===== config.mk =====
export PLATFORM = ihp-sg13g2
export DESIGN_NAME = apb_slave_bridge
export DESIGN_NICKNAME = d
export VERILOG_FILES = /design/src/rtl/apb_slave_bridge.sv
export SDC_FILE = /design/constraint.sdc
export NUM_CORES = 1
export LEC_CHECK = 0
export BUFFER_PORTS_ARGS = -buffer_cell sg13g2_buf_2
export CAP_MARGIN = 0
export CORE_UTILIZATION = 35
export DETAILED_ROUTE_END_ITERATION = 10
export HOLD_SLACK_MARGIN = 0.03
export MAX_ROUTING_LAYER = Metal4
export PLACE_DENSITY_LB_ADDON = 0.2
export SYNTH_ARGS = -nofsm -noshare
export SYNTH_HDL_FRONTEND = slang
export SYNTH_SLANG_ARGS = --single-unit

===== constraint.sdc =====
create_clock -name PCLK -period 2.3 [get_ports PCLK]
set_clock_uncertainty 0.1 [all_clocks]
set_input_delay 0.115 -clock PCLK [delete_from_list [all_inputs] [get_ports PCLK]]
set_output_delay 0.115 -clock PCLK [all_outputs]
set_load 0.01 [all_outputs]

===== src/rtl/apb_slave_bridge.sv =====
// -----------------------------------------------------------------------------
// apb_slave_bridge
//
// APB completer (PSTRB-capable) that hands each host transfer to an internal
// configuration-space agent over a request/grant/acknowledge port.
//
// A transfer is captured in the ACCESS cycle:
//   - Without an error, the captured transfer requests the config-space port.
//     It waits for grant and then for the acknowledge pulse.
//   - With an error, the config-space request is skipped entirely.
// The APB side then sees a single-cycle PREADY, together with PSLVERR.
// Every output is a register.
//
// Ports
//   PCLK, PRESET          clock, synchronous active-high reset
//   PSEL, PENABLE         APB select / ACCESS-phase enable
//   PWRITE, PADDR         APB direction and address
//   PWDATA, PSTRB         APB write data and byte strobes
//   Addr_ER, Parity_ER    error flags, sampled with the ACCESS cycle
//   APB_Grant             config-space port granted
//   ConfigSp_ACKAPB       config-space done pulse
//   ConfigSp_DATA         config-space read data, valid with the ack
//   APB_Request           config-space port request
//   APB_OADDR, APB_ODATA  captured address / write data
//   APB_OSTRB, APB_OWRITE captured strobes (zero on reads) / direction
//   PREADY                transfer complete, one-cycle pulse
//   PRDATA                last successful read data
//   PSLVERR               {Parity_ER, Addr_ER} while PREADY is high
// -----------------------------------------------------------------------------
module apb_slave_bridge #(
    parameter int DATA_WD = 32,
    parameter int ADDR_WD = 16
) (
    input  logic               PCLK,
    input  logic               PRESET,
    input  logic               PSEL,
    input  logic               PENABLE,
    input  logic               PWRITE,
    input  logic [ADDR_WD-1:0] PADDR,
    input  logic [DATA_WD-1:0] PWDATA,
    input  logic [3:0]         PSTRB,
    input  logic               Addr_ER,
    input  logic               Parity_ER,
    input  logic               APB_Grant,
    input  logic               ConfigSp_ACKAPB,
    input  logic [DATA_WD-1:0] ConfigSp_DATA,
    output logic               APB_Request,
    output logic [ADDR_WD-1:0] APB_OADDR,
    output logic [DATA_WD-1:0] APB_ODATA,
    output logic [3:0]         APB_OSTRB,
    output logic               APB_OWRITE,
    output logic               PREADY,
    output logic [DATA_WD-1:0] PRDATA,
    output logic [1:0]         PSLVERR
);

    typedef enum logic [2:0] {
        IDLE  = 3'd0,
        SETUP = 3'd1,
        REQ   = 3'd2,
        XFER  = 3'd3,
        DONE  = 3'd4
    } state_t;

    state_t             state, state_nxt;

    logic               req_q,    req_nxt;
    logic [ADDR_WD-1:0] oaddr_q,  oaddr_nxt;
    logic [DATA_WD-1:0] odata_q,  odata_nxt;
    logic [3:0]         ostrb_q,  ostrb_nxt;
    logic               owrite_q, owrite_nxt;
    logic               ready_q,  ready_nxt;
    logic [DATA_WD-1:0] rdata_q,  rdata_nxt;
    logic [1:0]         slverr_q, slverr_nxt;
    // Error flags captured with the transfer.
    // They are reported only in the PREADY cycle.
    logic [1:0]         err_q,    err_nxt;

    // State register and registered outputs
    always_ff @(posedge PCLK) begin
        if (PRESET) begin
            state    <= IDLE;
            req_q    <= 1'b0;
            oaddr_q  <= '0;
            odata_q  <= '0;
            ostrb_q  <= '0;
            owrite_q <= 1'b0;
            ready_q  <= 1'b0;
            rdata_q  <= '0;
            slverr_q <= '0;
            err_q    <= '0;
        end else begin
            state    <= state_nxt;
            req_q    <= req_nxt;
            oaddr_q  <= oaddr_nxt;
            odata_q  <= odata_nxt;
            ostrb_q  <= ostrb_nxt;
            owrite_q <= owrite_nxt;
            ready_q  <= ready_nxt;
            rdata_q  <= rdata_nxt;
            slverr_q <= slverr_nxt;
            err_q    <= err_nxt;
        end
    end

    // Next-state and next-output logic
    always_comb begin
        state_nxt  = state;
        req_nxt    = req_q;
        oaddr_nxt  = oaddr_q;
        odata_nxt  = odata_q;
        ostrb_nxt  = ostrb_q;
        owrite_nxt = owrite_q;
        rdata_nxt  = rdata_q;
        err_nxt    = err_q;
        // PREADY/PSLVERR are pulses: they are low unless leaving DONE.
        ready_nxt  = 1'b0;
        slverr_nxt = 2'b00;

        case (state)
            IDLE: begin
                if (PSEL && !PENABLE) begin
                    state_nxt = SETUP;
                end
            end

            SETUP: begin
                if (!PSEL) begin
                    state_nxt = IDLE;
                end else if (PENABLE) begin
                    oaddr_nxt  = PADDR;
                    odata_nxt  = PWDATA;
                    ostrb_nxt  = PWRITE ? PSTRB : 4'b0000;
                    owrite_nxt = PWRITE;
                    err_nxt    = {Parity_ER, Addr_ER};
                    if (Parity_ER || Addr_ER) begin
                        // Erroneous transfers never touch config space.
                        state_nxt = DONE;
                    end else begin
                        state_nxt = REQ;
                        req_nxt   = 1'b1;
                    end
                end
            end

            REQ: begin
                // An ack arriving together with the grant is not accepted.
                // The grant must first move the FSM into XFER.
                if (APB_Grant) begin
                    state_nxt = XFER;
                end
            end

            XFER: begin
                // Grant may drop here.
                // Completion is decided only by the ack.
                if (ConfigSp_ACKAPB) begin
                    if (!owrite_q) begin
                        rdata_nxt = ConfigSp_DATA;
                    end
                    req_nxt   = 1'b0;
                    state_nxt = DONE;
                end
            end

            DONE: begin
                ready_nxt  = 1'b1;
                slverr_nxt = err_q;
                state_nxt  = IDLE;
            end

            default: begin
                state_nxt = IDLE;
            end
        endcase
    end

    assign APB_Request = req_q;
    assign APB_OADDR   = oaddr_q;
    assign APB_ODATA   = odata_q;
    assign APB_OSTRB   = ostrb_q;
    assign APB_OWRITE  = owrite_q;
    assign PREADY      = ready_q;
    assign PRDATA      = rdata_q;
    assign PSLVERR     = slverr_q;

endmodule


===== ihp-sg13g2_excerpts/config.mk =====
# From ihp-sg13g2/config.mk (excerpt)
# The design's config.mk overrides what is set with ?=.
export DONT_USE_CELLS += \
sg13g2_lgcp_1 \
sg13g2_sighold \
sg13g2_slgcp_1 \
sg13g2_dfrbp_2
export MIN_ROUTING_LAYER    ?= Metal2
export MAX_ROUTING_LAYER    ?= Metal5

===== ihp-sg13g2_excerpts/tech.lef =====
# From ihp-sg13g2/lef/sg13g2_tech.lef (excerpt)
LAYER Metal2
  TYPE ROUTING ;
  DIRECTION VERTICAL ;
  PITCH 0.48 ;
  WIDTH 0.20 ;
END Metal2
LAYER Metal3
  TYPE ROUTING ;
  DIRECTION HORIZONTAL ;
  PITCH 0.42 ;
  WIDTH 0.20 ;
END Metal3
LAYER Metal4
  TYPE ROUTING ;
  DIRECTION VERTICAL ;
  PITCH 0.48 ;
  WIDTH 0.20 ;
END Metal4
LAYER Metal5
  TYPE ROUTING ;
  DIRECTION HORIZONTAL ;
  PITCH 0.42 ;
  WIDTH 0.20 ;
END Metal5
# From ihp-sg13g2/lef/sg13g2_stdcell.lef (excerpt)
SITE CoreSite
  CLASS CORE ;
  SIZE 0.48 BY 3.78 ;
END CoreSite

===== ihp-sg13g2_excerpts/setRC.tcl =====
# From ihp-sg13g2/setRC.tcl (excerpt)
# kohm/um and pF/um, for estimates until the routed wires are extracted.
set_layer_rc -layer Metal2 -resistance 2.53519E-03 -capacitance 1.69121E-04
set_layer_rc -layer Metal3 -resistance 1.54329E-03 -capacitance 1.82832E-04
set_layer_rc -layer Metal4 -resistance 6.31424E-04 -capacitance 1.66454E-04
set_layer_rc -layer Metal5 -resistance 6.84051E-04 -capacitance 8.57431E-05
set_wire_rc -signal -resistance 2.07259E-03 -capacitance 1.73072E-04
set_wire_rc -clock -resistance 2.48603E-03 -capacitance 1.44812E-04

===== ihp-sg13g2_excerpts/cells.lib =====
/* Excerpt of the cell library that the flow read, with its values unchanged. Cells: for some kinds
   of gate, the type with the most total area after synthesis of the first run. Some cells of the
   worst setup path after layout of the first run are included. Delay tables are given for some arcs
   of that path. The other tables are samples, cut to their first index points. Other cells,
   attributes and tables are omitted. */
/* ihp-sg13g2/lib/sg13g2_stdcell_typ_1p20V_25C.lib */
library (sg13g2_stdcell_typ_1p20V_25C) {
  delay_model : table_lookup;
  capacitive_load_unit (1,pf);
  leakage_power_unit : "1pW";
  time_unit : "1ns";
  voltage_unit : "1V";
  input_threshold_pct_fall : 50;
  input_threshold_pct_rise : 50;
  nom_temperature : 25;
  nom_voltage : 1.2;
  output_threshold_pct_fall : 50;
  output_threshold_pct_rise : 50;
  slew_lower_threshold_pct_fall : 20;
  slew_lower_threshold_pct_rise : 20;
  slew_upper_threshold_pct_fall : 80;
  slew_upper_threshold_pct_rise : 80;
  operating_conditions (sg13g2_stdcell_typ_1p20V_25C) {
    process : 1;
    temperature : 25;
    voltage : 1.2;
  }
  lu_table_template (TIMING_DELAY_7x7ds1) {
    variable_1 : input_net_transition;
    variable_2 : total_output_net_capacitance;
  }
  power_lut_template (passive_POWER_7x1ds1) {
    variable_1 : input_transition_time;
  }
  cell (sg13g2_buf_1) {
    area : 7.2576;
    pin (X) {
      direction : "output";
      function : "A";
      max_capacitance : 0.3;
      timing () {
        related_pin : "A";
        timing_sense : positive_unate;
        timing_type : combinational;
        cell_rise (TIMING_DELAY_7x7ds1) {
          index_1 ("0.0186, 0.0966, 0.174, 0.3294, 0.6408, 1.263, 2.5074");
          index_2 ("0.001, 0.0234, 0.039, 0.0648, 0.108, 0.18, 0.3");
          values ( \
            "0.0497009, 0.115315, 0.158891, 0.230819, 0.350969, 0.551218, 0.884669", \
            "0.0829743, 0.149228, 0.192875, 0.26469, 0.385024, 0.585176, 0.91895", \
            "0.103788, 0.170779, 0.214343, 0.286279, 0.406452, 0.606907, 0.940268", \
            "0.132908, 0.202704, 0.246186, 0.317797, 0.437829, 0.63809, 0.971759", \
            "0.172056, 0.249008, 0.292117, 0.363637, 0.483223, 0.683356, 1.01661", \
            "0.224761, 0.315172, 0.358203, 0.429152, 0.5489, 0.747993, 1.08054", \
            "0.295565, 0.406667, 0.45348, 0.525325, 0.64542, 0.845755, 1.1786" \
          );
        }
      }
    }
    pin (A) {
      direction : "input";
      capacitance : 0.00226339;
    }
  }
  cell (sg13g2_dfrbpq_1) {
    area : 48.9888;
    cell_leakage_power : 510.516;
    pin (Q) {
      direction : "output";
      function : "IQ";
      max_capacitance : 0.3;
    }
    pin (CLK) {
      direction : "input";
      capacitance : 0.00276968;
      internal_power () {
        rise_power (passive_POWER_7x1ds1) {
          index_1 ("0.0186, 0.0966");
          values ( \
            "0.0110468, 0.0106605" \
          );
        }
      }
    }
    pin (D) {
      direction : "input";
      capacitance : 0.00141962;
    }
    pin (RESET_B) {
      direction : "input";
      capacitance : 0.00508666;
    }
    ff (IQ,IQN) {
      clear : "RESET_B'";
      clocked_on : "CLK";
      next_state : "D";
    }
  }
  cell (sg13g2_mux2_1) {
    area : 18.144;
    cell_leakage_power : 246.339;
    pin (X) {
      direction : "output";
      function : "(!S*A0)+(S*A1)";
      max_capacitance : 0.3;
    }
    pin (A0) {
      direction : "input";
      capacitance : 0.00278055;
    }
    pin (A1) {
      direction : "input";
      capacitance : 0.00288461;
    }
    pin (S) {
      direction : "input";
      capacitance : 0.00505031;
    }
  }
  cell (sg13g2_nand3b_1) {
    area : 12.7008;
    pin (Y) {
      direction : "output";
      function : "!(!A_N*B*C)";
      max_capacitance : 0.3;
      timing () {
        related_pin : "C";
        timing_sense : negative_unate;
        timing_type : combinational;
        cell_fall (TIMING_DELAY_7x7ds1) {
          index_1 ("0.0186, 0.0966, 0.174, 0.3294, 0.6408, 1.263, 2.5074");
          index_2 ("0.001, 0.0234, 0.039, 0.0648, 0.108, 0.18, 0.3");
          values ( \
            "0.0602347, 0.196311, 0.289526, 0.443685, 0.701302, 1.13078, 1.84671", \
            "0.0852217, 0.226951, 0.320666, 0.475036, 0.733121, 1.16292, 1.87931", \
            "0.10193, 0.253028, 0.347963, 0.502714, 0.761096, 1.19073, 1.90678", \
            "0.125252, 0.297875, 0.3982, 0.556315, 0.81563, 1.24579, 1.96327", \
            "0.156048, 0.372453, 0.48493, 0.655241, 0.923731, 1.35708, 2.07363", \
            "0.194118, 0.488339, 0.623842, 0.820704, 1.115, 1.57035, 2.29791", \
            "0.252543, 0.653643, 0.835225, 1.07949, 1.42691, 1.93549, 2.71271" \
          );
        }
      }
    }
    pin (A_N) {
      direction : "input";
      capacitance : 0.00222256;
    }
    pin (B) {
      direction : "input";
      capacitance : 0.00297309;
    }
    pin (C) {
      direction : "input";
      capacitance : 0.00298984;
    }
  }
  cell (sg13g2_nor2_1) {
    area : 7.2576;
    pin (Y) {
      direction : "output";
      function : "!(A+B)";
      max_capacitance : 0.3;
      timing () {
        related_pin : "B";
        timing_sense : negative_unate;
        timing_type : combinational;
        cell_rise (TIMING_DELAY_7x7ds1) {
          index_1 ("0.0186, 0.0966, 0.174, 0.3294, 0.6408, 1.263, 2.5074");
          index_2 ("0.001, 0.0234, 0.039, 0.0648, 0.108, 0.18, 0.3");
          values ( \
            "0.0354437, 0.167884, 0.257977, 0.406183, 0.654438, 1.06774, 1.75696", \
            "0.0583183, 0.203188, 0.293381, 0.442158, 0.690831, 1.10461, 1.79402", \
            "0.0706742, 0.236449, 0.327929, 0.476635, 0.725244, 1.14, 1.82824", \
            "0.0875366, 0.294866, 0.395804, 0.54924, 0.798443, 1.21217, 1.90141", \
            "0.110238, 0.382659, 0.507416, 0.682432, 0.944948, 1.36212, 2.05097", \
            "0.139966, 0.503209, 0.664244, 0.885028, 1.19355, 1.64636, 2.34522", \
            "0.178398, 0.659607, 0.878351, 1.16965, 1.5666, 2.11326, 2.89652" \
          );
        }
      }
    }
    pin (A) {
      direction : "input";
      capacitance : 0.00304068;
    }
    pin (B) {
      direction : "input";
      capacitance : 0.00291906;
    }
  }
  cell (sg13g2_nor2b_1) {
    area : 9.072;
    cell_leakage_power : 130.258;
    pin (Y) {
      direction : "output";
      function : "!(A+!B_N)";
      max_capacitance : 0.3;
    }
    pin (A) {
      direction : "input";
      capacitance : 0.00292348;
    }
    pin (B_N) {
      direction : "input";
      capacitance : 0.00226593;
    }
  }
}

# ---- Use of the excerpt's cells after synthesis of the first run
# cell_type count total_area_um2
set synth_cell_usage {}
lappend synth_cell_usage {dfrbpq_1 94 4604.9}
lappend synth_cell_usage {nor2b_1 169 1533.2}
lappend synth_cell_usage {mux2_1 83 1506.0}
lappend synth_cell_usage {buf_1 10 72.6}
lappend synth_cell_usage {nor2_1 3 21.8}
lappend synth_cell_usage {nand3b_1 1 12.7}
lappend synth_cell_usage {{types not in the excerpt (21)} 55 691.3}
lappend synth_cell_usage {total 415 8442.4}

# ---- Cell delays on the worst setup path of the routed design of the first run
# With extracted wires. A load is pins plus wire; the timer also models wire resistance, so a delay can differ from the table's value at that load.
dict set report layout_path_start {
  kind {input -> register}
  port_arrival_ns 0.1150
}
# cell_type arc edges input_wire_delay_ns in_slew_ns fanout output_load_pF arc_delay_ns
set layout_arcs {}
lappend layout_arcs {dlygate4sd3_1 {A -> X} {rise -> rise} 0.0000 0.0001 1 0.0063 0.3539}
lappend layout_arcs {buf_2 {A -> X} {rise -> rise} 0.0001 0.0461 3 0.0132 0.0880}
lappend layout_arcs {nand3b_1 {C -> Y} {rise -> fall} 0.0001 0.0382 7 0.0348 0.2716}
lappend layout_arcs {nor2_1 {B -> Y} {fall -> rise} 0.0006 0.3037 5 0.0236 0.2865}
lappend layout_arcs {buf_1 {A -> X} {rise -> rise} 0.0002 0.2443 7 0.0378 0.2249}
lappend layout_arcs {buf_1 {A -> X} {rise -> rise} 0.0003 0.1599 8 0.0528 0.2481}
lappend layout_arcs {mux2_1 {S -> X} {rise -> fall} 0.0013 0.2195 1 0.0036 0.2097}
dict set report layout_path_end {
  arrival_ns 1.8004
  t_required_ns 2.3807
  slack_ns 0.5803
}

==> results of run 1 <==
## layer usage
metal   share of wire  wire, um  vias to the layer above
Metal3           0.44      8140                       19
Metal1              -         -                     2130
Metal5              0         0                        -
Metal4         0.0035        65                        0
Metal2           0.56     10300                     1602
## worst min-delay path by stage
stage	startpoint	endpoint	slack, ns	cells after the start
final	PWRITE	APB_OWRITE	0.03	3
after global routing	PWRITE	APB_OWRITE	0.05	3
after CTS	PWRITE	APB_OWRITE	0.04	3
after detailed placement	err_q[1]	PSLVERR[1]	0.16	1
after global placement	err_q[1]	PSLVERR[1]	0.16	1
after floorplan	PENABLE	state[1]	0.13	2
## through the flow
step | area [um2] | hold slack (ns) | total power, W
after detailed placement | 10700 | 0.158 | 0.00244
after global placement | 10700 | 0.162 | 0.00244
final | 13000 | 0.0339 | 0.00405
after global routing | 13000 | 0.0516 | 0.00418
after floorplan | 9120 | 0.126 | 0.00237
after CTS | 13000 | 0.0408 | 0.00409
## what timing repair did
item,4_1_cts,5_1_grt
endpoints found under the hold margin,91,0
resized for setup,0,0
hold buffers,96,0
## registers in the layout (all words and copies together) (netlist names), 2 cells and up
| name | count |
|---|---|
| APB_ODATA | 32 |
| APB_OSTRB | 4 |
| PSLVERR | 2 |
| state | 3 |
| APB_OADDR | 16 |
| PRDATA | 32 |
| err_q | 2 |
## cell type report
class,count,area share
timing repair buffer,319,0.271
clock buffer,17,0.0577
tie,94,0.0525
clock inverter,2,0.000838
inverter,1,0.000419
sequential,94,0.355
multi-input combinational,288,0.263
## Yosys cell counts (all sizes together)
master | instances | area (um2)
a21oi | 5 | 45.4
and2 | 5 | 45.4
buf | 31 | 410
dfrbpq | 94 | 4600
inv | 1 | 5.44
mux2 | 85 | 1550
nand2 | 5 | 39.9
nand2b | 2 | 23.6
nand3 | 1 | 9.07
nand3b | 1 | 12.7
nand4 | 1 | 10.9
nor2 | 3 | 21.8
nor2b | 169 | 1530
nor3 | 1 | 16.3
nor4 | 1 | 10.9
o21ai | 4 | 36.3
or2 | 2 | 20.0
or3 | 2 | 29.0
or4 | 1 | 14.5
tiehi | 1 | 7.26
## cells by family (layout without fill, tap and decap cells)
group / count (synthesis) / in the layout
other: 1 / 94
buffers and inverters: 32 / 339
flip-flops: 94 / 94
AND/OR/NAND/NOR: 194 / 194
AO/OA/AOI/OAI: 9 / 9
multiplexers: 85 / 85
## worst max-delay path, stage by stage
cell           delay [ns]
dlygate4sd3_1        0.35
buf_2                0.09
nand3b_1             0.27
nor2_1               0.29
buf_1                0.22
buf_1                0.25
mux2_1               0.21
## where the power goes
group | switching [W] | internal [W]
Sequential | 0.00000447 | 0.00223
Clock | 0.000488 | 0.00104
Combinational | 0.0000999 | 0.000185
==> results.sh, run 1 <==
export IMPL_dp_hpwl_um=14200
export IMPL_ant_nets=0
export IMPL_ff2ff_path_depth=5
export IMPL_regArea_um2=4600
export IMPL_wire_per_inst_um=22.7
export IMPL_cts_sinks=94
export IMPL_final_cell_mix="buf_2, nor2b_1, dlygate4sd3_1, dfrbpq_1, tiehi"
export IMPL_p_per_area_nw_per_um2=312
export IMPL_synth_simple_area_share=0.212
export IMPL_ys_seq_elements=94
export IMPL_chipWidth_um=190
export IMPL_drv_fanout=1
export IMPL_crit_path_start_kind="input pin"
export IMPL_gp_congestion=0.713
export IMPL_synth_xor_area_frac=0
export IMPL_fill_cells=1238
export IMPL_metal2_usage=0.172
export IMPL_period_needed_ns=1.72
export IMPL_vias_per_cell=4.60
export IMPL_status="finished with violations"
export IMPL_dr_pass1_iters=4
export IMPL_drc=0
export IMPL_path_class="input pin to register"
export IMPL_grt_usage=0.0957
export IMPL_setup_viol=0
export IMPL_r2r_start="state[1]"
export IMPL_drv_slew=0
export IMPL_die_h_um=190
export IMPL_postCtsSetupBuffers=0
export IMPL_rrSetupSlack_ns=0.58
export IMPL_hold_viol=0
export IMPL_synth_distinct_cells=27
export IMPL_die_area_um2=36200
export IMPL_fin_tns_setup_ns=0
export IMPL_multi_input_area_um2=3410
export IMPL_antenna_found_initial=0
export IMPL_initial_core_util=0.360
export IMPL_grt_pass1_vias=4238
export IMPL_dp_slack_ns=0.580
export IMPL_cap_violations=0
export IMPL_leakage_nw=764
export IMPL_clock_path_buffers=2
export IMPL_avgSynthCellArea_um2=20.3
export IMPL_cts_made_buffers=17
export IMPL_finalWorstSetupSlack_ns=0.580
export IMPL_rsz0062_at_grt="false"
export IMPL_worst_endpoint_arrival_ns=1.80
export IMPL_top_usage_layer="Metal2"
export IMPL_cts_clk_slew_worst_paths_ns=0.03
export IMPL_rows=40
export IMPL_core_um2=23400
export IMPL_synth_comb_area_leader="simple AND/OR/NAND/NOR gates"
export IMPL_ir_worst_vdd_mv=3.20
export IMPL_finalCritPeriodShare=0.748
export IMPL_grtUsagemetal3=0.111
export IMPL_grt_first_pass_wirelength_um=27900
export IMPL_synth_mux_area_frac=0.183
export IMPL_cp_required_ns=2.38
export IMPL_nNetsFinal=908
export IMPL_ys_seq_area_frac=0.545
export IMPL_io_buffers=181
export IMPL_first_iter_violations=144
export IMPL_post_route_util=0.554
export IMPL_num_antenna_cells=0
export IMPL_area_growth_syn_to_layout_pct=53.8
export IMPL_clock_latency_ns=0.30
export IMPL_pin_count=182
export IMPL_hp_class="input pin to register"
export IMPL_synth_cells=415
export IMPL_tapCellCount=0
export IMPL_post_place_cells=700
export IMPL_violations="max-fanout violations"
export IMPL_wl_um=18500
export IMPL_grt_max_degree=17
export IMPL_worstMarginPinSlew_ns=0.362
export IMPL_synth_compound_area_share=0.00967
export IMPL_synth_area_um2=8440
export IMPL_fmax_ghz=0.581
export IMPL_cts_tree="built"
export IMPL_ys_warn_count=1
export IMPL_finalNonFillerCells=815
export IMPL_slew_headroom=0.856
export IMPL_worstSetupEndpointType="register"
export IMPL_drive_above_1_share=0.254
export IMPL_vias=3751
export IMPL_crit_start="PENABLE"
export IMPL_grt_overflow=0
export IMPL_cts_htree_levels=4
export IMPL_final_common_cell="buf_2"
export IMPL_critical_path_max_fanout=8
export IMPL_r2r_end="APB_ODATA[25]"
export IMPL_crit_end="APB_ODATA[25]"
export IMPL_grt_metal4_usage=0
export IMPL_clockRootBuffer="buf_8"
(Power assumes the default switching activity.)
==> inputs of run 2 (changes only) <==
--- a/config.mk
+++ b/config.mk
@@ -5,6 +5,7 @@
 export SDC_FILE = /design/constraint.sdc
 export NUM_CORES = 1
 export LEC_CHECK = 0
+export ABC_AREA = 1
 export BUFFER_PORTS_ARGS = -buffer_cell sg13g2_buf_2
 export CAP_MARGIN = 0
 export CORE_UTILIZATION = 35
==> constraint.sdc (replaced) <==
create_clock -name PCLK -period 1.77 [get_ports PCLK]
set_clock_uncertainty 0.1 [all_clocks]
set_input_delay 0.0885 -clock PCLK [delete_from_list [all_inputs] [get_ports PCLK]]
set_output_delay 0.0885 -clock PCLK [all_outputs]
set_load 0.01 [all_outputs]
==> results.sh, run 2 <==
export IMPL_die_h_um=181
export IMPL_leakage_nw=652
export IMPL_final_common_cell="buf_2"
export IMPL_drive_above_1_share=0.260
export IMPL_cts_tree="built"
export IMPL_path_common_cell="dlygate4sd3_1"
export IMPL_placed_area_um2=9740
export IMPL_worstSetupEndpointType="register"
export IMPL_critical_path_max_fanout=4
export IMPL_ys_seq_elements=94
export IMPL_ys_seq_area_frac=0.613
export IMPL_final_cell_mix="buf_2, dlygate4sd3_1, dfrbpq_1, tiehi, inv_1"
export IMPL_synth_distinct_cells=21
export IMPL_synth_common_cells="dfrbpq_1, inv_1, a21oi_1, o21ai_1, nand2_1"
export IMPL_gp_congestion=0.718
export IMPL_metal2_usage=0.196
export IMPL_num_antenna_cells=0
export IMPL_top_usage_layer="Metal2"
export IMPL_yosysMostFrequentCell="dfrbpq_1"
export IMPL_synth_simple_area_share=0.0447
export IMPL_cts_clk_slew_worst_paths_ns=0.03
export IMPL_path_delay_family="buffers and inverters"
export IMPL_finalNonFillerCells=839
export IMPL_path_cells="inv_2 -> nand4_1 -> nor2_2 -> nand2_1 -> dlygate4sd3_1 -> a21oi_1 -> dlygate4sd3_1"
export IMPL_grt_first_pass_wirelength_um=28400
export IMPL_first_iter_violations=209
export IMPL_setup_viol=0
export IMPL_tapCellCount=0
export IMPL_synth_comb_area_leader="compound AO/OA/AOI/OAI gates"
export IMPL_cts_sinks=94
export IMPL_initial_core_util=0.358
export IMPL_cap_violations=0
export IMPL_clock_latency_ns=0.29
export IMPL_avgSynthCellArea_um2=17.5
export IMPL_chipWidth_um=181
export IMPL_worstMarginPinSlew_ns=0.327
export IMPL_drc=0
export IMPL_dr_pass1_iters=4
export IMPL_grtUsagemetal3=0.117
export IMPL_path_class="register to register"
export IMPL_hold_viol=0
export IMPL_synth_mux_area_frac=0
export IMPL_cp_slowest_cell="dlygate4sd3_1"
export IMPL_die_area_um2=32900
export IMPL_clockRootBuffer="buf_8"
export IMPL_finalCritPeriodShare=0.962
export IMPL_r2r_end="APB_Request"
export IMPL_hp_class="input pin to register"
export IMPL_ir_worst_vdd_mv=3.87
export IMPL_fin_area_um2=12100
export IMPL_period_needed_ns=1.70
export IMPL_path_buf_inv=3
export IMPL_nNetsFinal=932
export IMPL_synth_compound_area_share=0.210
export IMPL_grt_pass1_vias=4182
export IMPL_yosysTopAreaCell="dfrbpq_1"
export IMPL_post_place_cells=721
export IMPL_p_per_area_nw_per_um2=509
export IMPL_wire_per_inst_um=22.2
export IMPL_grt_metal4_usage=0.00178
export IMPL_io_buffers=181
export IMPL_crit_path_start_kind="register"
export IMPL_grt_overflow=0
export IMPL_synthFlopType="dfrbpq_1"
export IMPL_clock_path_buffers=2
export IMPL_fmax_ghz=0.588
export IMPL_hold_start="APB_Grant"
export IMPL_pin_count=182
export IMPL_post_route_util=0.577
export IMPL_power_w=0.00615
export IMPL_rows=38
export IMPL_cts_made_buffers=17
export IMPL_rrSetupSlack_ns=0.07
export IMPL_wl_um=18600
export IMPL_synth_cells=430
export IMPL_worst_endpoint_arrival_ns=1.78
export IMPL_grt_max_degree=17
export IMPL_drv_fanout=1
export IMPL_r2r_start="state[1]"
export IMPL_ant_nets=0
export IMPL_crit_end="APB_Request"
export IMPL_slowest_delay_ns=0.39
export IMPL_crit_start="state[1]"
export IMPL_ff2ff_path_depth=7
export IMPL_slew_headroom=0.869
export IMPL_violations="max-fanout violations"
export IMPL_area_growth_syn_to_layout_pct=61.1
export IMPL_crit_cells=7
export IMPL_vias_per_cell=4.73
export IMPL_dp_hpwl_um=13800
export IMPL_yosysTopAreaCellShare=0.613
export IMPL_status="finished with violations"
export IMPL_grt_usage=0.106
export IMPL_synth_xor_area_frac=0
export IMPL_vias=3969
export IMPL_core_um2=21000
export IMPL_cp_required_ns=1.85
export IMPL_drv_slew=0
export IMPL_synth_area_leaders="dfrbpq_1, a21oi_1, o21ai_1, inv_1, buf_8"
export IMPL_ys_warn_count=1
export IMPL_cts_htree_levels=4
export IMPL_synth_area_um2=7510
export IMPL_antenna_found_initial=0
[run 2: changes by cell type in the layout (fill, tap and decap cells not counted), moves of 6 or more]
cell	previous run	this run
o21ai_1	4	83
nor2b_1	169	6
mux2_1	83	0
inv_1	3	94
nand2_1	4	14
a21oi_1	5	86
nand3_1	1	7
buf_2	182	189
[run 2: through the flow]
| step | TNS [ns] | worst slack, ns | hold WS (ns) |
|---|---|---|---|
| 3_3_place_gp | 0 | 0.430 | 0.151 |
| 3_5_place_dp | 0 | 0.375 | 0.153 |
| 4_1_cts | 0 | 0.0280 | 0.0719 |
| 2_1_floorplan | 0 | 0.757 | 0.0874 |
| 6_report | 0 | 0.0680 | 0.0894 |
| 5_1_grt | -0.0126 | -0.0108 | 0.128 |
[run 2: cell families after synthesis]
family          count (synthesis)
buf+inv                       123
other cells                     1
flops                          94
compound gates                172
simple gates                   40
[run 2: repair_timing]
item                                    CTS  global route
hold buffers                             96             0
endpoints found under the hold margin    90             0
gates resized for setup                   0             1
setup buffers                             0             3
endpoints found under the setup margin    0             5
[run 2: routing by layer]
| metal | wire [um] | up-vias | share of wire |
|---|---|---|---|
| Metal5 | 0 | - | 0 |
| Metal4 | 362 | 0 | 0.019 |
| Metal3 | 8000 | 64 | 0.43 |
| Metal2 | 10300 | 1722 | 0.55 |
| Metal1 | - | 2183 | - |
[run 2: where the power goes]
part | switching (W) | total [W] | internal (W)
Clock | 0.000639 | 0.00199 | 0.00135
Sequential | 0.0000901 | 0.00331 | 0.00322
Combinational | 0.000422 | 0.000849 | 0.000427
[run 2: layout make-up]
class	instances	area (um2)
fillers	1120	8870
inverters	94	515
clock inverters	2	10.9
tie cells	94	682
flip-flops and latches	94	4600
repair buffers	326	3620
clock buffers	17	749
multi-input cells	212	1920
[run 2: worst min-delay path by stage]
stage / end / slack (ns) / cells past startpoint
CTS: state[0] / 0.07 / 5
finish: state[0] / 0.09 / 5
floorplan: APB_ODATA[19] / 0.09 / 2
global placement: APB_OSTRB[0] / 0.15 / 2
global route: state[0] / 0.13 / 5
detailed placement: APB_OSTRB[3] / 0.15 / 2
[run 2: worst register-to-register path, stage by stage (launching register included)]
cell           delay (ns)
dfrbpq_1             0.20
inv_2                0.05
nand4_1              0.22
nor2_2               0.13
nand2_1              0.07
dlygate4sd3_1        0.39
a21oi_1              0.07
dlygate4sd3_1        0.37
==> inputs of run 3 (changes only) <==
--- a/config.mk
+++ b/config.mk
@@ -8,6 +8,8 @@
 export ABC_AREA = 1
 export BUFFER_PORTS_ARGS = -buffer_cell sg13g2_buf_2
 export CAP_MARGIN = 0
+export CELL_PAD_IN_SITES_DETAIL_PLACEMENT = 0
+export CELL_PAD_IN_SITES_GLOBAL_PLACEMENT = 1
 export CORE_UTILIZATION = 35
 export DETAILED_ROUTE_END_ITERATION = 10
 export HOLD_SLACK_MARGIN = 0.03
==> results.sh, run 3 (same netlist as run 2, synthesis figures left out) <==
export IMPL_num_antenna_cells=0
export IMPL_grt_overflow=0
export IMPL_initial_core_util=0.358
export IMPL_setup_viol=0
export IMPL_whs_ns=0.0842
export IMPL_status="finished with violations"
export IMPL_min_to="state[0]"
export IMPL_cts_clk_slew_worst_paths_ns=0.03
export IMPL_clock_latency_ns=0.30
export IMPL_final_cell_mix="buf_2, dlygate4sd3_1, dfrbpq_1, tiehi, inv_1"
export IMPL_vias_per_cell=4.70
export IMPL_grt_max_degree=17
export IMPL_grt_first_pass_wirelength_um=27500
export IMPL_dp_slack_ns=0.337
export IMPL_slew_headroom=0.912
export IMPL_cts_htree_levels=4
export IMPL_cp_required_ns=1.85
export IMPL_cap_violations=0
export IMPL_gp_congestion=0.716
export IMPL_drv_slew=0
export IMPL_worstSetupEndpointType="register"
export IMPL_hold_start="APB_Grant"
export IMPL_critical_path_max_fanout=4
export IMPL_wire_per_inst_um=21.8
export IMPL_area_growth_syn_to_layout_pct=61.6
export IMPL_chipWidth_um=181
export IMPL_fmax_ghz=0.591
export IMPL_min_path_cells=5
export IMPL_drive_above_1_share=0.254
export IMPL_cts_tree="built"
export IMPL_fin_area_um2=12100
export IMPL_postCtsSetupBuffers=0
export IMPL_worst_endpoint_arrival_ns=1.77
export IMPL_clockRootBuffer="buf_8"
export IMPL_vias=3968
export IMPL_drv_fanout=1
export IMPL_p_per_area_nw_per_um2=506
export IMPL_leakage_nw=646
export IMPL_ant_nets=0
export IMPL_p_sw_w=0.00113
export IMPL_rows=38
export IMPL_dp_hpwl_um=13900
export IMPL_cts_sinks=94
export IMPL_io_buffers=181
export IMPL_period_needed_ns=1.69
export IMPL_pin_count=182
export IMPL_hold_viol=0
export IMPL_ir_worst_vdd_mv=6.39
export IMPL_final_common_cell="buf_2"
export IMPL_antenna_found_initial=0
export IMPL_placed_area_um2=9790
export IMPL_worstMarginPinSlew_ns=0.222
export IMPL_r2r_start="state[1]"
export IMPL_finalCritPeriodShare=0.956
export IMPL_ff2ff_path_depth=7
export IMPL_drc=0
export IMPL_dr_pass1_iters=7
export IMPL_r2r_end="APB_Request"
export IMPL_rrSetupSlack_ns=0.08
export IMPL_wl_um=18400
export IMPL_path_class="register to register"
export IMPL_nNetsFinal=938
export IMPL_rsz0062_at_grt="false"
export IMPL_cts_resized=0
export IMPL_hp_class="input pin to register"
export IMPL_core_um2=21000
export IMPL_clockPowerShare=0.324
export IMPL_clock_path_buffers=2
export IMPL_grt_pass1_vias=4075
export IMPL_p_seq_frac=0.539
export IMPL_cts_made_buffers=17
export IMPL_die_h_um=181
export IMPL_die_area_um2=32900
export IMPL_post_route_util=0.579
export IMPL_first_iter_violations=207
export IMPL_tapCellCount=0
export IMPL_finalWorstSetupSlack_ns=0.0785
export IMPL_grt_usage=0.104
export IMPL_fin_tns_setup_ns=0
export IMPL_p_int_w=0.00500
export IMPL_p_comb_frac=0.137
export IMPL_crit_path_start_kind="register"
export IMPL_switching_share=0.185
export IMPL_violations="max-fanout violations"
run 3: worst max-delay path by stage:
stage,cells after the start,to,startpoint,slack [ns]
floorplan,6,APB_ODATA[10],state[0],0.76
CTS,6,APB_Request,state[0],0.11
detailed placement,6,APB_ODATA[26],state[0],0.34
finish,7,APB_Request,state[1],0.08
global route,7,APB_OSTRB[1],state[1],0.005
global placement,6,APB_ODATA[24],state[0],0.41
run 3: power by group through the flow:
| stage | Combinational [W] | Sequential [W] | Clock (W) |
|---|---|---|---|
| after floorplan | 0.000390 | 0.00336 | 0 |
| after global placement | 0.000702 | 0.00333 | 0 |
| after detailed placement | 0.000711 | 0.00334 | 0 |
| after CTS | 0.000845 | 0.00331 | 0.00203 |
| after global routing | 0.000936 | 0.00333 | 0.00210 |
| final | 0.000842 | 0.00331 | 0.00199 |
run 3: what timing repair did:
action | 4_1_cts | 5_1_grt
hold buffers | 97 | 0
hold endpoints to repair | 92 | 0
endpoints found under the setup margin | 0 | 1
run 3: area by class of cell:
type	instances	area (um2)
Clock buffer	17	749
Clock inverter	2	10.9
Fill cell	1124	8830
Inverter	94	515
Multi-Input combinational cell	212	1910
Sequential cell	94	4600
Tie cell	94	682
Timing Repair Buffer	332	3650
run 3: critical path: stages, from the launching register on:
cell,delay (ns)
dfrbpq_1,0.20
inv_2,0.05
nand4_1,0.19
nor2_1,0.14
nand2_1,0.06
dlygate4sd3_1,0.38
a21oi_1,0.07
dlygate4sd3_1,0.38
run 3: metal layers:
metal / track usage / share of wire / wire [um]
Metal2: 0.191 / 0.54 / 9980
Metal3: 0.116 / 0.44 / 8040
Metal4: 0 / 0.021 / 383
Metal5: - / 0 / 0
run 3: through the flow:
stage,instances,power (W)
after floorplan,523,0.00375
after global placement,729,0.00404
after detailed placement,729,0.00405
after CTS,845,0.00618
after global routing,845,0.00636
final,845,0.00614
